`src/rtl/ts_sync_align_8bit_if.sv`:
```
// Byte-stream bundle between the serialiser, the TS aligner and the TS split logic.
// master drives the raw byte stream and receives the aligned stream; slave is the aligner.
interface ts_sync_align_8bit_if;
  logic [7:0] din_8bit;
  logic       din_8bit_en;
  logic [7:0] dout_8bit;
  logic       dout_8bit_en;
  logic       dout_sop;
  logic       dout_eop;
  logic       sync_locked;

  modport master (
    output din_8bit, din_8bit_en,
    input  dout_8bit, dout_8bit_en, dout_sop, dout_eop, sync_locked
  );

  modport slave (
    input  din_8bit, din_8bit_en,
    output dout_8bit, dout_8bit_en, dout_sop, dout_eop, sync_locked
  );
endinterface

```
`src/rtl/ts_sync_align_8bit.sv`:
```
// MPEG-TS packet aligner: hunts for SYNC_BYTE, verifies the packet period, then forwards whole packets.
// Optional TS_ERR_FLAG_EN: sets transport_error_indicator on packets with a tolerated bad sync byte.
module ts_sync_align_8bit #(
  parameter logic [7:0] SYNC_BYTE  = 8'h47,
  parameter int         PKT_LEN    = 188,
  parameter int         LOCK_CNT   = 3,
  parameter int         UNLOCK_CNT = 3
) (
  input  logic                  clk,
  input  logic                  rst,
  ts_sync_align_8bit_if.slave   bus
);

  localparam int IW = $clog2(PKT_LEN);
  localparam int GW = $clog2(LOCK_CNT + 1);
  localparam int MW = $clog2(UNLOCK_CNT + 1);
  localparam logic [IW-1:0] LAST_IDX = IW'(PKT_LEN - 1);

  typedef enum logic [1:0] {HUNT, VERIFY, LOCKED} state_t;

  state_t        state, state_nxt;
  logic [IW-1:0] byte_idx, idx_nxt, idx_inc;
  logic [GW-1:0] good_cnt, good_nxt;
  logic [MW-1:0] miss_cnt, miss_nxt;
  logic          boundary, is_sync;
  logic          out_en, out_sop, out_eop;
  logic [7:0]    out_byte;
  logic [7:0]    dout_q;
  logic          dout_en_q, dout_sop_q, dout_eop_q;
`ifdef TS_ERR_FLAG_EN
  logic          err_pkt, err_nxt;
`endif

  assign boundary = (byte_idx == '0);
  assign is_sync  = (bus.din_8bit == SYNC_BYTE);
  assign idx_inc  = (byte_idx == LAST_IDX) ? '0 : byte_idx + IW'(1);

  always_comb begin
    state_nxt = state;
    idx_nxt   = byte_idx;
    good_nxt  = good_cnt;
    miss_nxt  = miss_cnt;
    out_en    = 1'b0;
    out_sop   = 1'b0;
    out_eop   = 1'b0;
    out_byte  = bus.din_8bit;
`ifdef TS_ERR_FLAG_EN
    err_nxt   = err_pkt;
`endif
    if (bus.din_8bit_en) begin
      unique case (state)
        HUNT: begin
          if (is_sync) begin
            idx_nxt  = IW'(1);
            good_nxt = GW'(1);
            if (LOCK_CNT == 1) begin
              state_nxt = LOCKED;
              out_en    = 1'b1;
              out_sop   = 1'b1;
            end else begin
              state_nxt = VERIFY;
            end
          end
        end
        VERIFY: begin
          if (!boundary) begin
            idx_nxt = idx_inc;
          end else if (is_sync) begin
            idx_nxt  = idx_inc;
            good_nxt = good_cnt + GW'(1);
            if (int'(good_cnt) + 1 == LOCK_CNT) begin
              state_nxt = LOCKED;
              out_en    = 1'b1;
              out_sop   = 1'b1;
            end
          end else begin
            // failing boundary byte is not a sync, so hunting resumes on the next byte
            state_nxt = HUNT;
            idx_nxt   = '0;
            good_nxt  = '0;
          end
        end
        LOCKED: begin
          idx_nxt = idx_inc;
          out_en  = 1'b1;
          out_sop = boundary;
          out_eop = (byte_idx == LAST_IDX);
          if (boundary) begin
            if (is_sync) begin
              miss_nxt = '0;
`ifdef TS_ERR_FLAG_EN
              err_nxt  = 1'b0;
`endif
            end else if (int'(miss_cnt) + 1 == UNLOCK_CNT) begin
              // drop the byte so output always ends on an eop
              state_nxt = HUNT;
              idx_nxt   = '0;
              good_nxt  = '0;
              miss_nxt  = '0;
              out_en    = 1'b0;
              out_sop   = 1'b0;
              out_eop   = 1'b0;
`ifdef TS_ERR_FLAG_EN
              err_nxt   = 1'b0;
`endif
            end else begin
              miss_nxt = miss_cnt + MW'(1);
`ifdef TS_ERR_FLAG_EN
              err_nxt  = 1'b1;
`endif
            end
          end
`ifdef TS_ERR_FLAG_EN
          if (err_pkt && byte_idx == IW'(1)) out_byte[7] = 1'b1;
`endif
        end
        default: state_nxt = HUNT;
      endcase
    end
  end

  always_ff @(posedge clk) begin
    if (!rst) begin
      state      <= HUNT;
      byte_idx   <= '0;
      good_cnt   <= '0;
      miss_cnt   <= '0;
      dout_q     <= '0;
      dout_en_q  <= 1'b0;
      dout_sop_q <= 1'b0;
      dout_eop_q <= 1'b0;
`ifdef TS_ERR_FLAG_EN
      err_pkt    <= 1'b0;
`endif
    end else begin
      state      <= state_nxt;
      byte_idx   <= idx_nxt;
      good_cnt   <= good_nxt;
      miss_cnt   <= miss_nxt;
      dout_en_q  <= out_en;
      dout_sop_q <= out_sop;
      dout_eop_q <= out_eop;
      if (out_en) dout_q <= out_byte;
`ifdef TS_ERR_FLAG_EN
      err_pkt    <= err_nxt;
`endif
    end
  end

  assign bus.dout_8bit    = dout_q;
  assign bus.dout_8bit_en = dout_en_q;
  assign bus.dout_sop     = dout_sop_q;
  assign bus.dout_eop     = dout_eop_q;
  assign bus.sync_locked  = (state == LOCKED);

endmodule
```
`src/flat_wrapper.sv`:
```
// flat-port wrapper written by rule: the top's interface ports become plain ports
module ts_sync_align_8bit_flat 
#(
  parameter logic [7:0] SYNC_BYTE  = 8'h47,
  parameter int         PKT_LEN    = 188,
  parameter int         LOCK_CNT   = 3,
  parameter int         UNLOCK_CNT = 3
)
  (clk, rst, bus_din_8bit, bus_din_8bit_en, bus_dout_8bit, bus_dout_8bit_en, bus_dout_sop, bus_dout_eop, bus_sync_locked);
  ts_sync_align_8bit_if bus_i ();
  input  logic clk;
  input  logic rst;
  input wire logic [$bits(bus_i.din_8bit)-1:0] bus_din_8bit;
  input wire logic [$bits(bus_i.din_8bit_en)-1:0] bus_din_8bit_en;
  output wire logic [$bits(bus_i.dout_8bit)-1:0] bus_dout_8bit;
  output wire logic [$bits(bus_i.dout_8bit_en)-1:0] bus_dout_8bit_en;
  output wire logic [$bits(bus_i.dout_sop)-1:0] bus_dout_sop;
  output wire logic [$bits(bus_i.dout_eop)-1:0] bus_dout_eop;
  output wire logic [$bits(bus_i.sync_locked)-1:0] bus_sync_locked;
  assign bus_i.din_8bit = bus_din_8bit;
  assign bus_i.din_8bit_en = bus_din_8bit_en;
  assign bus_dout_8bit = bus_i.dout_8bit;
  assign bus_dout_8bit_en = bus_i.dout_8bit_en;
  assign bus_dout_sop = bus_i.dout_sop;
  assign bus_dout_eop = bus_i.dout_eop;
  assign bus_sync_locked = bus_i.sync_locked;
  ts_sync_align_8bit #(.SYNC_BYTE(SYNC_BYTE), .PKT_LEN(PKT_LEN), .LOCK_CNT(LOCK_CNT), .UNLOCK_CNT(UNLOCK_CNT)) u_core (.clk(clk), .rst(rst), .bus(bus_i));
endmodule
```
`config.mk`:
```
export PLATFORM = ihp-sg13g2
export DESIGN_NAME = ts_sync_align_8bit_flat
export DESIGN_NICKNAME = d
export VERILOG_FILES = /design/src/rtl/ts_sync_align_8bit_if.sv /design/src/rtl/ts_sync_align_8bit.sv /design/src/flat_wrapper.sv
export SDC_FILE = /design/constraint.sdc
export NUM_CORES = 1
export LEC_CHECK = 0
export BUFFER_PORTS_ARGS = -buffer_cell sg13g2_buf_2
export CAP_MARGIN = 5
export CELL_PAD_IN_SITES_DETAIL_PLACEMENT = 1
export CELL_PAD_IN_SITES_GLOBAL_PLACEMENT = 2
export CORE_MARGIN = 17
export CORE_UTILIZATION = 35
export CTS_CLUSTER_SIZE = 4
export DETAILED_ROUTE_END_ITERATION = 10
export PLACE_DENSITY_LB_ADDON = 0.1
export SETUP_SLACK_MARGIN = 0.4
export SLEW_MARGIN = 15
export SYNTH_ARGS = -nofsm -noshare
export SYNTH_HDL_FRONTEND = slang
export SYNTH_SLANG_ARGS = --single-unit
```
`constraint.sdc`:
```
create_clock -name clk -period 1.55 [get_ports clk]
set_input_delay 0.31 -clock clk [delete_from_list [all_inputs] [get_ports clk]]
set_output_delay 0.31 -clock clk [all_outputs]
set_load 0.01 [all_outputs]
```
==> flow_summary.ini, run 1 <==
[clocking]
cts_tree = built
cts_root_buf = buf_4
cts_max_path_buffers = 2
cts.sink_count = 25
cts_hold_buf = 0
cts-htree-levels = 2
cts_buffers = 5
clk_latency_ps = 190
path_clk_slew_ps = 50

[logic_synthesis]
netlist_area_sq_um = 2790
ys_types = 30
yosysWarnings = 1
ys_seq_area_frac = 0.438
yosysTopAreaCell = dfrbpq_1
yosys-top-cells-area = dfrbpq_1, and2_1, mux2_1
synth_top_cell_area_share = 0.438
ys_seq_elements = 25
synth_area_per_cell_sq_um = 15.7
netlist_instances = 178

[global_routing]
overflow = 0
grt_use_total = 0.0536
antenna_found_initial = 0
grt_pass1_wl_mm = 9.44
grt_max_degree = 9
grt_pass1_vias = 1505

[timing]
slew_headroom = 0.908
finalCritPeriodShare = 0.758
worst_pin_slew_ps = 232
setup_viol = 0
slew_viol_final = 0
tns_ps = 0
hold_violations = 0
setup_slack_ps = 375
min_period_ps = 1180
fmax_mhz = 851
rsz0062_at_grt = yes
finClkSkew_ps = 6.38
fanout_violations = 0

[floorplan]
tap_cells = 0
initial_core_util = 0.362
die_width_microns = 123
die_area_sq_um = 15200
fp.coreArea_sq_um = 7720
pin_count = 23
die-height_microns = 123
rows = 23

[routing]
wl_metal4_microns = 78
drt-wirelength-per-cell_microns = 23.4
finalWirelength_mm = 5.96
vias_per_cell = 5.55
dr_wl_metal3_mm = 2.36
vias = 1415
postRouteAntennaNets = 0
wl_metal2_mm = 3.52
drc_errors = 0
drtPass1Iterations = 4
dr.first_iter.drc_count = 82

[setup_path]
cpMostUsedCell = buf_2
crit_type = flop to output pin
crit_chain = buf_2 > inv_2 > nand2_1 > inv_1 > buf_2
cp_slowest_stage_delay_ps = 210
crit_required_ps = 1240
cp_max_fo = 6
endpoint_kind = output pin
path_delay_family = buffers and inverters
start_kind = flop
startpoint = u_core.state[0]
cp_slowest_cell = dfrbpq_2
arrival_ps = 870
path_buf_inv = 4
r2r-start = u_core.byte_idx[1]

[final_layout]
drive_above_1_share = 0.231
areaGrowthSynthToFinish_pct = 25.6
diodes = 0
layout_commonest_cell = buf_2
post-route-util = 0.455
layout_common_cells = buf_2, and2_1, tiehi, buf_1, dfrbpq_1
fillers = 570
nNetsFinal = 265

[place]
pre_cts_slack_ps = 129
gp_congestion = 0.474
dp_hpwl_mm = 4.47
port_buffers = 22

[min_path]
worstHoldStart = bus_din_8bit_en
min_path_type = input port to flop

[power_and_ir_drop]
power.density_nw_per_um2 = 348
power_w = 0.00122
vdd_ir_drop_max_mv = 1.81
p_leak_nw = 252

[job]
maxCapViolations = 0

[run_status]
status = complete, no violations
-- power by group --
group / switching (W) / internal, W
registers: 0.00000213 / 0.000873
logic: 0.0000392 / 0.0000312
clock network: 0.000149 / 0.000125
total: 0.000190 / 0.00103
-- final cells by class --
type,count,area [sq um],area share
clock inverters,3,16.3,0.00465
clock buffers,5,72.6,0.0207
multi-input cells,134,1440,0.409
tie cells,25,181,0.0517
repair buffers,55,519,0.148
flip-flops and latches,25,1240,0.353
inverters,8,47.2,0.0134
-- registers in the layout, summed over array words and instances (netlist names) --
name / cells
u_core.bus.dout_sop: 1
u_core.bus.dout_8bit: 8
u_core.bus.dout_8bit_en: 1
u_core.state: 2
u_core.byte_idx: 8
u_core.bus.dout_eop: 1
u_core.miss_cnt: 2
u_core.good_cnt: 2
-- routing by layer --
layer   GRT usage  vias to the layer above  part of all wire
Metal4    0.00124                        0             0.013
Metal5          0                        -                 0
Metal3     0.0774                       13              0.40
Metal2      0.145                      627              0.59
Metal1          -                      775                 -
-- worst paths after layout --
kind                                                 to  slack (ps)  depth (start not counted)
worst min register to register       u_core.good_cnt[1]         330                          2
worst max-delay path                    bus_sync_locked         370                          5
worst max register to register  u_core.bus.dout_8bit[2]         370                          6
worst min-delay path                u_core.bus.dout_eop         310                          2
-- synth_stat cells (all sizes together) --
| cell type | n |
|---|---|
| a22oi | 5 |
| nor2 | 8 |
| nor3 | 3 |
| nand3 | 10 |
| nand2b | 2 |
| and2 | 26 |
| or2 | 1 |
| nor4 | 1 |
| or4 | 2 |
| and4 | 3 |
| nand4 | 6 |
| o21ai | 13 |
| or3 | 4 |
| inv | 8 |
| dfrbpq | 25 |
| nand2 | 10 |
| a21oi | 14 |
| and3 | 4 |
| a21o | 3 |
| mux2 | 11 |
| nor2b | 4 |
| nand3b | 2 |
| a221oi | 2 |
| buf | 9 |
| dlygate4sd1 | 1 |
| tiehi | 1 |
-- cells by family after synthesis --
group / synth area share
simple gates: 0.296
compound gates: 0.133
flops: 0.438
buf+inv: 0.0584
mux: 0.0714
other cells: 0.00260
-- per-stage QoR --
stage               hold slack [ps]  instance area (sq um)  instances
floorplan                       283                   2980        202
global placement                303                   3170        229
detailed placement              321                   3170        229
CTS                             305                   3380        250
global route                    308                   3510        255
finish                          313                   3510        255
-- repair_timing --
item,4_1_cts,5_1_grt
gates resized for setup,15,17
setup buffers,13,5
gates cloned,0,0
pin swaps,8,14
endpoints found under the setup margin,22,23
-- worst reg2reg max path: stages, from the launching register on --
cell,delay (ps)
dfrbpq_2,200
or4_1,230
nor2_2,100
nand4_1,120
o21ai_1,80
buf_4,170
mux2_1,170
Power figures use the tool's default switching activity.
==> run 2, diff against run 1 <==
Settings changed: ABC_AREA set to 1.
Clock period 1.55 ns to 1.2 ns, I/O delays scaled along.
==> flow_summary.ini, run 2 <==
[timing]
setup_slack_ps = -95.6
setup_viol = 13
hold_violations = 0
worst_pin_slew_ps = 214
finalCritPeriodShare = 1.08
slew_headroom = 0.914
fanout_violations = 0
rsz0062_at_grt = yes
min_period_ps = 1300
slew_viol_final = 0
tns_ps = -837
finClkSkew_ps = 2.07
fmax_mhz = 772

[logic_synthesis]
netlist_area_sq_um = 2600
ys_types = 23
synth_common_cells = inv_1, dfrbpq_1, nand2_1
netlist_instances = 189
synth.most_common_cell = inv_1
synth_area_per_cell_sq_um = 13.7
ys.flop_type = dfrbpq_1
yosysWarnings = 1
synth_top_cell_area_share = 0.471
ys_seq_area_frac = 0.471
yosysTopAreaCell = dfrbpq_1
ys_seq_elements = 25
yosys-top-cells-area = dfrbpq_1, nand2_1, nand3_1

[setup_path]
arrival_ps = 1380
endpoint_kind = flop
start_kind = flop
crit_path_end = u_core.bus.dout_8bit[2]
startpoint = u_core.byte_idx[1]
cp_max_fo = 5
r2r-start = u_core.byte_idx[1]
r2r_slack_ps = -100
crit_type = flop to flop
crit_required_ps = 1280
reg2reg_depth = 10
reg2reg_to = u_core.bus.dout_8bit[2]

[final_layout]
layout_commonest_cell = buf_1
design_area_sq_um = 3850
nNetsFinal = 317
areaGrowthSynthToFinish_pct = 48.2
multiInputGateArea_sq_um = 1310
seq_area_sq_um = 1230
layout_common_cells = buf_1, buf_2, inv_1, tiehi, dfrbpq_1
final_cells = 307
drive_above_1_share = 0.355
diodes = 0
fillers = 527

[global_routing]
overflow = 0
grtUsagemetal2 = 0.172
grt_pass1_vias = 1683
grt_max_degree = 9
gr-max-usage-layer = Metal2
use_metal4 = 0.00330
grt_use_total = 0.0648
grt_pass1_wl_mm = 10.4
antenna_found_initial = 0
grtUsagemetal3 = 0.0936

[clocking]
cts-htree-levels = 2
cts_buffers = 5
cts.sink_count = 25
cts_root_buf = buf_4
cts_tree = built
clk_latency_ps = 200
path_clk_slew_ps = 50
cts_max_path_buffers = 2

[run_status]
violations = negative setup slack
status = finished, violations left

[place]
port_buffers = 22
dp_hpwl_mm = 4.76
place_area_sq_um = 3330
gp_congestion = 0.468
numPlacedInstances = 273

[floorplan]
die_area_sq_um = 14400
tap_cells = 0
rows = 22
die_width_microns = 120
pin_count = 23
fp.coreArea_sq_um = 7110
die-height_microns = 120
initial_core_util = 0.366

[power_and_ir_drop]
p_leak_nw = 190
vdd_ir_drop_max_mv = 2.95
power.density_nw_per_um2 = 405

[routing]
dr.first_iter.drc_count = 60
vias = 1556
postRouteAntennaNets = 0
drt-wirelength-per-cell_microns = 21.0
finalWirelength_mm = 6.45
drc_errors = 0
vias_per_cell = 5.07
drtPass1Iterations = 4

[job]
maxCapViolations = 0

[min_path]
min_path_type = input port to flop
[run 2: logic make-up (layout without fill, tap and decap cells)]
family	after synthesis	count (layout)	synth area share
AOI/OAI and AO/OA	19	19	0.0684
DFF	25	25	0.471
and+or+nand+nor	109	109	0.372
other	1	25	0.00279
buffers and inverters	35	129	0.0852
[run 2: worst min path at each step]
stage / endpoint / from / depth (start not counted)
after floorplan: u_core.byte_idx[1] / u_core.byte_idx[1] / 2
after CTS: u_core.good_cnt[1] / rst / 3
final: u_core.good_cnt[1] / rst / 3
after global placement: u_core.good_cnt[1] / u_core.good_cnt[1] / 2
after global routing: u_core.good_cnt[1] / rst / 3
after detailed placement: u_core.good_cnt[1] / u_core.good_cnt[1] / 2
[run 2: what timing repair did]
action                     4_1_cts  5_1_grt
setup buffers                   22        4
setup endpoints to repair       26       26
hold buffers                     0        0
resized for setup               35       12
pin swaps                       20        8
gates cloned                     0        0
[run 2: area by class of cell]
type	instances	area share
Multi-Input combinational cell	128	0.339
Sequential cell	25	0.320
Timing Repair Buffer	90	0.216
Inverter	31	0.0537
Tie cell	25	0.0471
Clock buffer	5	0.0189
Clock inverter	3	0.00424
[run 2: worst max-delay path, stage by stage, from the launching register on]
cell	delay, ps
dfrbpq_2	200
nor2_2	100
nand2_2	60
nor3_2	190
nand3_1	140
nand3_1	90
buf_4	110
nand2_2	50
buf_4	90
nand2b_1	40
nor2b_2	100
[run 2: power breakdown]
part,switching [W],internal [W]
Sequential,0.000000419,0.00112
Clock,0.000201,0.000162
Combinational,0.0000471,0.0000247
Total,0.000249,0.00131
[run 2: metrics by stage]
step           hold slack (ps)  setup WS, ps  power [W]  utilization
3_3_place_gp               292         -35.0    0.00120        0.469
2_1_floorplan              276          22.2    0.00118            -
5_1_grt                    259          -198    0.00162        0.542
6_report                   255         -95.6    0.00156        0.542
4_1_cts                    243         -53.8    0.00157        0.531
3_5_place_dp               308          -142    0.00120        0.469
[run 2: metal layers]
metal   vias to the layer above  wire length [microns]
Metal1                      830                      -
Metal2                      700                   3810
Metal3                       26                   2470
Metal4                        0                    170
Metal5                        -                      0
==> run 3, diff against run 2 <==
Settings changed: CELL_PAD_IN_SITES_GLOBAL_PLACEMENT 2 to 1.
==> flow_summary.ini, run 3 (synthesis gave the netlist of run 2 again) <==
[min_path]
min_path_type = input port to flop
worstHoldStart = rst

[power_and_ir_drop]
power.density_nw_per_um2 = 409
power_w = 0.00155
vdd_ir_drop_max_mv = 5.45
p_leak_nw = 191

[global_routing]
grt_use_total = 0.0645
antenna_found_initial = 0
grt_max_degree = 9
grt_pass1_wl_mm = 10.4
grt_pass1_vias = 1675
overflow = 0

[routing]
drtPass1Iterations = 4
drc_errors = 0
drt-wirelength-per-cell_microns = 20.6
finalWirelength_mm = 6.31
vias_per_cell = 4.97
vias = 1525
dr.first_iter.drc_count = 42
postRouteAntennaNets = 0

[timing]
worst_pin_slew_ps = 177
finalCritPeriodShare = 1.03
fin_hold_ws_ps = 254
min_period_ps = 1240
slew_viol_final = 0
hold_violations = 0
tns_ps = -247
rsz0062_at_grt = yes
setup_viol = 10
setup_slack_ps = -38.4
finClkSkew_ps = 3.71
fmax_mhz = 807
slew_headroom = 0.929
fanout_violations = 0

[final_layout]
design_area_sq_um = 3780
areaGrowthSynthToFinish_pct = 45.4
nNetsFinal = 317
diodes = 0
drive_above_1_share = 0.336
layout_common_cells = buf_1, buf_2, tiehi, inv_1, dfrbpq_1
layout_commonest_cell = buf_1

[setup_path]
path_buf_inv = 4
crit_type = flop to flop
crit_required_ps = 1280
cp_slowest_cell = dfrbpq_2
start_kind = flop
crit_chain = inv_1 > nor2_2 > inv_2 > nor2_2 > nand3_1 > nand3_1 > buf_4 > nand2_2 > buf_4 > nand2b_1 > nor2b_2
cp_slowest_stage_delay_ps = 220
r2r-start = u_core.state[0]
cp_max_fo = 5
startpoint = u_core.state[0]
path_delay_family = simple AND/OR/NAND/NOR gates
endpoint_kind = flop
arrival_ps = 1320

[place]
dp_hpwl_mm = 4.78
pre_cts_slack_ps = -67.0
gp_congestion = 0.465
port_buffers = 22
place_area_sq_um = 3330

[run_status]
violations = negative setup slack
status = finished, violations left

[clocking]
cts_buffers = 5
cts_max_path_buffers = 2
cts_root_buf = buf_4
path_clk_slew_ps = 50
cts-htree-levels = 2
cts_hold_buf = 0
clk_latency_ps = 200
cts.sink_count = 25
cts_tree = built

[floorplan]
rows = 22
pin_count = 23
die-height_microns = 120
initial_core_util = 0.366
tap_cells = 0
die_area_sq_um = 14400
fp.coreArea_sq_um = 7110
die_width_microns = 120

[job]
maxCapViolations = 0
run 3: changes by cell type in the layout (fill, tap and decap cells not counted), moves of 3 or more:
| cell | previous run | this run |
|---|---|---|
| nor2_2 | 16 | 13 |
| nor2_1 | 11 | 14 |
| buf_1 | 48 | 52 |
| inv_1 | 27 | 24 |
| inv_2 | 2 | 5 |
| buf_8 | 6 | 2 |
run 3: cell type report:
cell class,instances,area (sq um)
multi-input cells,128,1280
fillers,533,3330
flip-flops and latches,25,1240
inverters,31,212
clock inverters,3,16.3
repair buffers,90,778
tie cells,25,181
clock buffers,5,72.6
run 3: path summary, 6_finish.rpt:
check                                          endpoint  slack (ps)  cells after the start
worst max-delay path            u_core.bus.dout_8bit[4]         -40                     11
worst min register to register       u_core.good_cnt[1]         310                      2
worst max register to register  u_core.bus.dout_8bit[4]         -40                     11
worst min-delay path            u_core.bus.dout_8bit[5]         250                      3
run 3: metrics by stage:
stage | utilization | instances
6_report | 0.532 | 307
5_1_grt | 0.532 | 307
4_1_cts | 0.521 | 302
3_5_place_dp | 0.469 | 272
3_3_place_gp | 0.469 | 272
2_1_floorplan | - | 213
run 3: what timing repair did:
item | 4_1_cts | 5_1_grt
gates resized for setup | 25 | 14
endpoints found under the setup margin | 26 | 26
pin swaps | 21 | 13
setup buffers | 22 | 5
run 3: per-layer routing:
layer | wire length, microns | up-vias | track usage
Metal5 | 0 | - | 0
Metal4 | 203 | 0 | 0
Metal3 | 2290 | 33 | 0.0901
Metal2 | 3820 | 660 | 0.178
Metal1 | - | 832 | -
run 3: worst min-delay path: stages:
cell,delay (ps)
buf_2,100
nand2_1,60
nor2b_2,30
run 3: power by group:
part,internal [W],switching [W]
logic,0.0000232,0.0000460
clock network,0.000162,0.000190
registers,0.00112,0.000000444
